**config.mk**
```make
export PLATFORM = ihp-sg13g2
export DESIGN_NAME = vend_ledger
export DESIGN_NICKNAME = d
export VERILOG_FILES = /design/src/rtl/vend_pkg.sv /design/src/rtl/vend_slot_bank.sv /design/src/rtl/vend_ledger.sv
export SDC_FILE = /design/constraint.sdc
export NUM_CORES = 1
export LEC_CHECK = 0
export ABC_CLOCK_PERIOD_IN_PS = 2200
export BUFFER_PORTS_ARGS = -buffer_cell sg13g2_buf_1
export CAP_MARGIN = 10
export CORE_UTILIZATION = 43
export DETAILED_ROUTE_END_ITERATION = 12
export GPL_TIMING_DRIVEN = 0
export PLACE_DENSITY_LB_ADDON = 0.12
export SYNTH_ARGS = -nofsm -noshare
export SYNTH_HDL_FRONTEND = slang
export SYNTH_HIERARCHICAL = 1
export SYNTH_SLANG_ARGS = --single-unit
```
**constraint.sdc**
```tcl
create_clock -name clk -period 2.2 [get_ports clk]
set_clock_uncertainty 0.15 [all_clocks]
set_input_delay 0.22 -clock clk [delete_from_list [all_inputs] [get_ports clk]]
set_output_delay 0.22 -clock clk [all_outputs]
set_load 0.005 [all_outputs]
```
**src/rtl/vend_pkg.sv**
```systemverilog
// Shared types for the vending ledger: FSM states, command codes, coin values, slot pricing.
package vend_pkg;

  typedef enum logic [2:0] {
    S_SELECT  = 3'd0,
    S_QTY     = 3'd1,
    S_PAY     = 3'd2,
    S_VEND    = 3'd3,
    S_RESTOCK = 3'd4
  } state_t;

  localparam logic [2:0] CMD_SEL_NEXT = 3'd0;
  localparam logic [2:0] CMD_SEL_PREV = 3'd1;
  localparam logic [2:0] CMD_QTY_INC  = 3'd2;
  localparam logic [2:0] CMD_QTY_DEC  = 3'd3;
  localparam logic [2:0] CMD_CONFIRM  = 3'd4;
  localparam logic [2:0] CMD_CANCEL   = 3'd5;
  localparam logic [2:0] CMD_RESTOCK  = 3'd6;
  localparam logic [2:0] CMD_CLEAR    = 3'd7;

  function automatic logic [3:0] coin_value(input logic [1:0] coin);
    case (coin)
      2'd0:    return 4'd1;
      2'd1:    return 4'd2;
      2'd2:    return 4'd5;
      default: return 4'd10;
    endcase
  endfunction

  function automatic int price_of(input int base, input int step, input int idx);
    return base + idx * step;
  endfunction

endpackage

```
**src/rtl/vend_slot_bank.sv**
```systemverilog
// Per-slot stock and sold counters: one combinational read port, one registered write port.
// Latency: write visible on read port the cycle after wr_en/clr; no backpressure.
module vend_slot_bank #(
  parameter int N_ITEMS = 4,
  parameter int CNT_W   = 4
) (
  input  logic                         clk,
  input  logic                         rst,
  input  logic                         clr,
  input  logic                         wr_en,
  input  logic [$clog2(N_ITEMS)-1:0]   wr_id,
  input  logic [CNT_W-1:0]             wr_stock,
  input  logic [CNT_W-1:0]             wr_sold,
  input  logic [$clog2(N_ITEMS)-1:0]   rd_id,
  output logic [CNT_W-1:0]             rd_stock,
  output logic [CNT_W-1:0]             rd_sold
);

  logic [CNT_W-1:0] stock [N_ITEMS];
  logic [CNT_W-1:0] sold  [N_ITEMS];

  always_ff @(posedge clk) begin
    if (rst || clr) begin
      for (int i = 0; i < N_ITEMS; i++) begin
        stock[i] <= '0;
        sold[i]  <= '0;
      end
    end else if (wr_en) begin
      stock[wr_id] <= wr_stock;
      sold[wr_id]  <= wr_sold;
    end
  end

  assign rd_stock = stock[rd_id];
  assign rd_sold  = sold[rd_id];

endmodule

```
**src/rtl/vend_ledger.sv**
```systemverilog
// Vending ledger FSM: slot select, quantity, payment, vend and restock; SALES_LOG_EN adds a revenue counter.
// Latency: state/outputs registered one cycle after command; total lags qty/id by one cycle; no backpressure.
module vend_ledger
  import vend_pkg::*;
#(
  parameter int N_ITEMS    = 4,
  parameter int CNT_W      = 4,
  parameter int MONEY_W    = 7,
  parameter int PRICE_BASE = 3,
  parameter int PRICE_STEP = 1
) (
  input  logic                        clk,
  input  logic                        rst,
  input  logic                        cmd_valid,
  input  logic [2:0]                  cmd,
  input  logic                        coin_valid,
  input  logic [1:0]                  coin,
  output logic [$clog2(N_ITEMS)-1:0]  id,
  output logic [CNT_W-1:0]            qty,
  output logic [CNT_W-1:0]            stock_cur,
  output logic [MONEY_W-1:0]          total,
  output logic [MONEY_W-1:0]          paid,
  output logic [MONEY_W-1:0]          change,
  output logic [2:0]                  state,
  output logic                        sold_out,
  output logic                        vend_valid,
  output logic [CNT_W-1:0]            vend_qty,
`ifdef SALES_LOG_EN
  output logic [15:0]                 revenue,
`endif
  output logic                        err
);

  localparam int ID_W = $clog2(N_ITEMS);
  localparam int TW   = MONEY_W + CNT_W;
  localparam logic [ID_W-1:0]    ID_LAST   = ID_W'(N_ITEMS - 1);
  localparam logic [CNT_W-1:0]   CNT_MAX   = '1;
  localparam logic [MONEY_W-1:0] MONEY_MAX = '1;

  state_t             st, st_nxt;
  logic [ID_W-1:0]    id_nxt;
  logic [CNT_W-1:0]   qty_nxt, rd_stock, rd_sold, wr_stock, wr_sold;
  logic [MONEY_W-1:0] paid_nxt, change_nxt, pay_sum, total_nxt;
  logic               err_nxt, wr_en, clr;
  logic [MONEY_W:0]   coin_sum;
  logic [CNT_W:0]     sold_sum;
  logic [TW-1:0]      price_w, prod;

  vend_slot_bank #(.N_ITEMS(N_ITEMS), .CNT_W(CNT_W)) u_bank (
    .clk      (clk),
    .rst      (rst),
    .clr      (clr),
    .wr_en    (wr_en),
    .wr_id    (id),
    .wr_stock (wr_stock),
    .wr_sold  (wr_sold),
    .rd_id    (id),
    .rd_stock (rd_stock),
    .rd_sold  (rd_sold)
  );

  assign stock_cur  = rd_stock;
  assign sold_out   = (rd_stock == '0);
  assign vend_valid = (st == S_VEND);
  assign vend_qty   = vend_valid ? qty : '0;
  assign state      = st;

  // A coin arriving with a CANCEL is counted before the refund is taken.
  assign coin_sum = {1'b0, paid} + (MONEY_W + 1)'(coin_value(coin));
  assign pay_sum  = !coin_valid ? paid :
                    (coin_sum[MONEY_W] ? MONEY_MAX : coin_sum[MONEY_W-1:0]);
  assign sold_sum = {1'b0, rd_sold} + {1'b0, qty};

  assign price_w   = TW'(price_of(PRICE_BASE, PRICE_STEP, int'(id)));
  assign prod      = TW'(qty) * price_w;
  assign total_nxt = (prod > TW'(MONEY_MAX)) ? MONEY_MAX : prod[MONEY_W-1:0];

  always_comb begin
    st_nxt     = st;
    id_nxt     = id;
    qty_nxt    = qty;
    paid_nxt   = paid;
    change_nxt = change;
    err_nxt    = 1'b0;
    wr_en      = 1'b0;
    wr_stock   = rd_stock;
    wr_sold    = rd_sold;
    clr        = 1'b0;

    if (coin_valid && st != S_PAY) err_nxt = 1'b1;
    if (cmd_valid && cmd == CMD_CLEAR && st != S_SELECT) err_nxt = 1'b1;

    case (st)
      S_SELECT: if (cmd_valid) begin
        case (cmd)
          CMD_SEL_NEXT: id_nxt = (id == ID_LAST) ? '0 : id + 1'b1;
          CMD_SEL_PREV: id_nxt = (id == '0) ? ID_LAST : id - 1'b1;
          CMD_CONFIRM: begin
            if (rd_stock != '0) begin
              st_nxt     = S_QTY;
              qty_nxt    = CNT_W'(1);
              change_nxt = '0;
            end else begin
              err_nxt = 1'b1;
            end
          end
          CMD_RESTOCK: begin
            st_nxt  = S_RESTOCK;
            qty_nxt = '0;
          end
          CMD_CLEAR: clr = 1'b1;
          default: ;
        endcase
      end
      S_QTY: if (cmd_valid) begin
        case (cmd)
          CMD_QTY_INC: if (qty < rd_stock) qty_nxt = qty + 1'b1;
          CMD_QTY_DEC: if (qty > CNT_W'(1)) qty_nxt = qty - 1'b1;
          CMD_CONFIRM: st_nxt = S_PAY;
          CMD_CANCEL: begin
            st_nxt  = S_SELECT;
            qty_nxt = '0;
          end
          default: ;
        endcase
      end
      S_PAY: begin
        paid_nxt = pay_sum;
        // An explicit CANCEL wins over a purchase that just became fully paid.
        if (cmd_valid && cmd == CMD_CANCEL) begin
          st_nxt     = S_SELECT;
          change_nxt = pay_sum;
          paid_nxt   = '0;
          qty_nxt    = '0;
        end else if (paid >= total) begin
          st_nxt     = S_VEND;
          change_nxt = pay_sum - total;
        end
      end
      S_VEND: begin
        wr_en    = 1'b1;
        wr_stock = rd_stock - qty;
        wr_sold  = sold_sum[CNT_W] ? CNT_MAX : sold_sum[CNT_W-1:0];
        st_nxt   = S_SELECT;
        qty_nxt  = '0;
        paid_nxt = '0;
      end
      S_RESTOCK: if (cmd_valid) begin
        case (cmd)
          CMD_QTY_INC: if (qty < CNT_MAX - rd_stock) qty_nxt = qty + 1'b1;
          CMD_CONFIRM: begin
            wr_en    = 1'b1;
            wr_stock = rd_stock + qty;
            st_nxt   = S_SELECT;
            qty_nxt  = '0;
          end
          CMD_CANCEL: begin
            st_nxt  = S_SELECT;
            qty_nxt = '0;
          end
          default: ;
        endcase
      end
      default: st_nxt = S_SELECT;
    endcase
  end

  always_ff @(posedge clk) begin
    if (rst) begin
      st     <= S_SELECT;
      id     <= '0;
      qty    <= '0;
      paid   <= '0;
      total  <= '0;
      change <= '0;
      err    <= 1'b0;
    end else begin
      st     <= st_nxt;
      id     <= id_nxt;
      qty    <= qty_nxt;
      paid   <= paid_nxt;
      total  <= total_nxt;
      change <= change_nxt;
      err    <= err_nxt;
    end
  end

`ifdef SALES_LOG_EN
  logic [16:0] rev_sum;
  assign rev_sum = {1'b0, revenue} + 17'(total);

  always_ff @(posedge clk) begin
    if (rst || clr) revenue <= '0;
    else if (st == S_VEND) revenue <= rev_sum[16] ? 16'hFFFF : rev_sum[15:0];
  end
`endif

endmodule

```
# ---- Yosys cells after proc, flatten, opt, wreduce, memory -nomap -nowiden
# Memories as Yosys holds them, arrays and structs flattened. A register that Yosys moved wholly into a read port is not among the register bits.
# Index checks and enable logic that the tools add are counted.
# Widths: inputs -> output; s select.
dict set report totals {
  reg_bits 31
  memories 1
  wordCells 140
  in_bits 9
  output_inout_bits 41
  ramBits 16
}
dict set report classes {
  n_mux 63
  n_eq_ne 31
  mul 1
  addsub 10
  n_reduce_logical 22
  magnitude_cmp 5
}
# name depth width rd rd_clocked_by_memory_dff write_ports line
set memory_table {}
lappend memory_table {u_bank.stock 4 4 1 1 4 vend_slot_bank.sv:19} ;# logic [CNT_W-1:0] stock [N_ITEMS];
# op n
set op_table {}
lappend op_table {{$mux 7} 9}
lappend op_table {{$mux 4} 12}
lappend op_table {{$pmux 7 s2} 2}
lappend op_table {{$ne 3x3->1 const B} 8}
lappend op_table {{$pmux 4 s2} 3}
lappend op_table {{$pmux 4 s3} 2}
lappend op_table {{$mux 3} 7}
lappend op_table {{$pmux 4 s5} 1}
lappend op_table {{$mux 1} 17}
lappend op_table {{$eq 3x3->1 const B} 5}
lappend op_table {{$ne 2x2->1 const B} 7}
lappend op_table {{$eq 3x2->1 const B} 4}
lappend op_table {{$pmux 3 s2} 2}
lappend op_table {{$pmux 3 s4} 1}
lappend op_table {{$reduce_and 12->1} 1}
lappend op_table {{$mux 2} 5}
lappend op_table {{$add 7x4->8} 1}
lappend op_table {{$lt 4x4->1} 2}
lappend op_table {{$reduce_and 8->1} 1}
lappend op_table {{$ge 7x7->1} 1}
lappend op_table {{$gt 7x7->1 const B} 1}
lappend op_table {{$mul 4x3->7} 1}
lappend op_table {{$sub 7x7->7} 1}
lappend op_table {{$eq 3x1->1 const B} 2}
lappend op_table {{28 further kinds} 36}

# ---- Longest topological paths before layout
dict set report logic_depth {
  word_depth 9
  ltp_mapped 14
  ltp_nobuf 12
}

# ---- Hierarchy
# The synthesis kept the hierarchy.
# mod area_per_inst_um2 cells_each n_inst seq_area_each_um2
set modules_own_cells {}
lappend modules_own_cells {vend_ledger 5977.5 508 1 1518.7}
lappend modules_own_cells {vend_slot_bank 2864.9 142 1 1567.6}

# ---- Worst setup path before layout
# No wires, ideal clock.
dict set report synth_path {
  kind {reg-to-reg}
  start {register id[0] (netlist name)}
  end {register qty[1]}
  stages_incl_launch_ff 15
  synth_period_minus_slack_ns 2.290
  arrival_time_ns 2.014
  required_time_ns 1.924
  setup_ns 0.126
  n_path_buf 2
  setup_slack_ns -0.090
  cell_sequence {dfrbpq_1 buf_2 mux4_1 buf_1 inv_1 a221oi_1 a21o_1 o21ai_1 a21oi_1 or4_1 a21oi_1 nand2_1 o21ai_1 o21ai_1 a21oi_1}
}
# element line
set synth_rtl {}
lappend synth_rtl {{to (signal assigned)} vend_ledger.sv:180} ;# qty <= qty_nxt;
lappend synth_rtl {{to (decl)} vend_ledger.sv:19} ;# output logic [CNT_W-1:0] qty,

==> results by group <==
Clocking
  – CTS Root Buffer Type: buf_4
  – Clk pin slew, worst setup/hold paths: 0.06 ns
  – Clk buf depth: 2
  – Hold Buf Count CTS: 0
  – Worst-Skew Late Latency: 0.24 ns
  – H-Tree Depth: 3
  – Num CTS Buffers: 9
  – CTS tree: done
  – Sink Count: 47

Routing
  – Vias post-DR: 4472
  – Via density: 6.143
  – DR DRC count: 0
  – Post-DR wirelength/cell: between 20 and 25 microns
  – 1st-iter DRT viols: 314
  – Post-route ant nets: 0
  – Final wirelength: 17790 microns
  – Router iterations before antenna repair: 5

Critical path
  – Crit Path Category: flip-flop to flip-flop
  – Largest stage delay, worst path: 0.29 ns
  – Critical path buffer and inverter count: 3
  – Critical Path RT: 2.16 ns
  – Critical-path cell list: buf_8, mux4_1, buf_8, nor2_2, a221oi_1, a21o_1, o21ai_1, a21oi_1, or4_1, a21oi_2, buf_8, nand2_2, o21ai_1, o21ai_1, a21oi_1
  – Critical path peak fanout: 7
  – Crit-path slowest cell: mux4_1
  – Delay-heaviest family, CP: compound AO/OA/AOI/OAI gates
  – Crit path capture type: flip-flop
  – Arrival @ worst endpoint: 2.16 ns
  – Startpoint types: flip-flop

Global route
  – Metal3 usage: 0.1365
  – First-pass GRT wire length: roughly 28000 microns
  – Largest net degree at the start of global routing: 9
  – Number of global-route vias before repair: 4353
  – Busiest layer in global routing: Metal2
  – Initial antenna violation count: 0
  – GRT Overall Usage: 0.08909
  – Grt total ovfl: 0
  – GR Metal4 Demand/Resource: 0
  – Metal2 GRT Util: 0.2299

Placed design
  – Placed cell count: 688
  – Port Buf Inserts: 46
  – Routability cong.: slightly below 0.5
  – Post-DP HPWL: 13730 microns

Power
  – PD cells: 208.2 nW/um^2
  – Max VDD drop: 2676 uV
  – LEAKAGE: ~530 nW

Flow run
  – Max-Cap Viols: 0

STA
  – Setup TNS Final: 0 ns
  – Final Hold Viols: 0
  – Max-fanout violation count: 0
  – Fmax: approximately 450 MHz
  – Crit path time final: about 2.2 ns
  – Slew Viols, Final: 0
  – Worst slew margin: 0.7613
  – Worst Tran Pin Value: 0.5986 ns
  – Worst hold margin: 0.1244 ns
  – RSZ-0062 raised after global routing: yes
  – Period utilisation layout: 0.9994
  – Final Setup Violations: 0

Floorplan
  – Die X: around 170 microns
  – I/O pin count: 50
  – Die area: about 27000 sq um
  – N_taps: 0
  – Initial Util: 0.4385
  – Die Y: about 170 microns
  – Rows: 34
  – Core Area: approximately 17000 sq um

Final layout
  – Fraction of layout cells with a size suffix above 1: 0.09615
  – Finished Core Util: 0.5245
  – Area delta synth->final: 19.63%
  – Final Net Count: about 740
  – Finished Layout Cells: 728
  – Ant. Diodes: 0

Outcome
  – Run status: finished, final reports clean

Synthesis
  – Syn avg cell area: around 13 sq um
  – Post-Syn Instances: ~570
  – Synthesized cell area: between 7000 and 8000 sq um
  – Synth warn: 4

Hold path
  – Worst hold path class: input port to flip-flop
==> worst reg2reg max path, delay by kind of cell (launching register included) <==
kind	cells	stage delay (ns)
AOI/OAI and AO/OA	8	0.79
and+or+nand+nor	3	0.32
buffers and inverters	3	0.30
muxes	1	0.29
DFF	1	0.22
==> layout by cell type, fill, tap and decap left out, types with 15 or more instances in the layout <==
cell and instances:
buf_1 130, nor2_1 61, o21ai_1 59, nand2_1 50, tiehi 47, dfrbpq_1 42, a21oi_1 36, inv_1 32
nand3_1 32, a22oi_1 26, and2_1 17, buf_4 16, nand2b_1 15
==> path summary, 6_finish.rpt <==
path,startpoint,slack (ns),to,cells past startpoint
worst max-delay path,id[0]$_SDFFE_PP0P_,0.001,qty[2]$_SDFFE_PP0P_,15
worst min-delay path,rst,0.12,qty[0]$_SDFFE_PP0P_,3
worst max register to register,id[0]$_SDFFE_PP0P_,0.001,qty[2]$_SDFFE_PP0P_,15
worst min register to register,u_bank/stock[3][3]$_DFFE_PP_,0.15,u_bank/stock[3][3]$_DFFE_PP_,2
==> layout make-up <==
class,count,area (sq um)
fillers,1020,7920
multi-input cells,429,4309
flip-flops and latches,47,2312
repair buffers,109,921.7
plain buffers,52,522.5
tie cells,47,341.1
inverters,34,194.1
clock buffers,9,130.6
clock inverters,1,5.443
==> through the flow <==
stage                     worst slack (ns)  instance area (sq um)  total power, W
final                             0.001222                   8736        0.001819
after global routing               -0.1483                   8736        0.001891
after detailed placement           -0.3893                   8179        0.001450
after floorplan                    0.07567                   7635        0.001377
after global placement             -0.2760                   7969        0.001437
after CTS                        -0.004475                   8508        0.001819
==> sequential cells by signal (all words and copies together), names as in the netlist <==
name          count
u_bank/stock     16
change            7
paid              7
total             7
qty               4
state             3
id                2
err               1
==> routing by layer <==
metal,vias up,routed length [microns]
Metal3,129,7688
Metal2,2071,9298
Metal5,-,0
Metal4,0,799
Metal1,2272,-
==> repair_timing <==
action / in CTS / in global routing
endpoints found under the setup margin: 17 / 26
pin swaps: 14 / 28
setup buffers: 15 / 19
resized for setup: 23 / 21
hold endpoints to repair: 0 / 0
==> where the power goes <==
| part | total, W | switching (W) | internal [W] |
|---|---|---|---|
| Clock | 0.000363 | 0.000211 | 0.000152 |
| Combinational | 0.000278 | 0.000167 | 0.000111 |
| Sequential | 0.00118 | 0.00000848 | 0.00117 |
No activity file was read; power rests on OpenSTA's default activity.
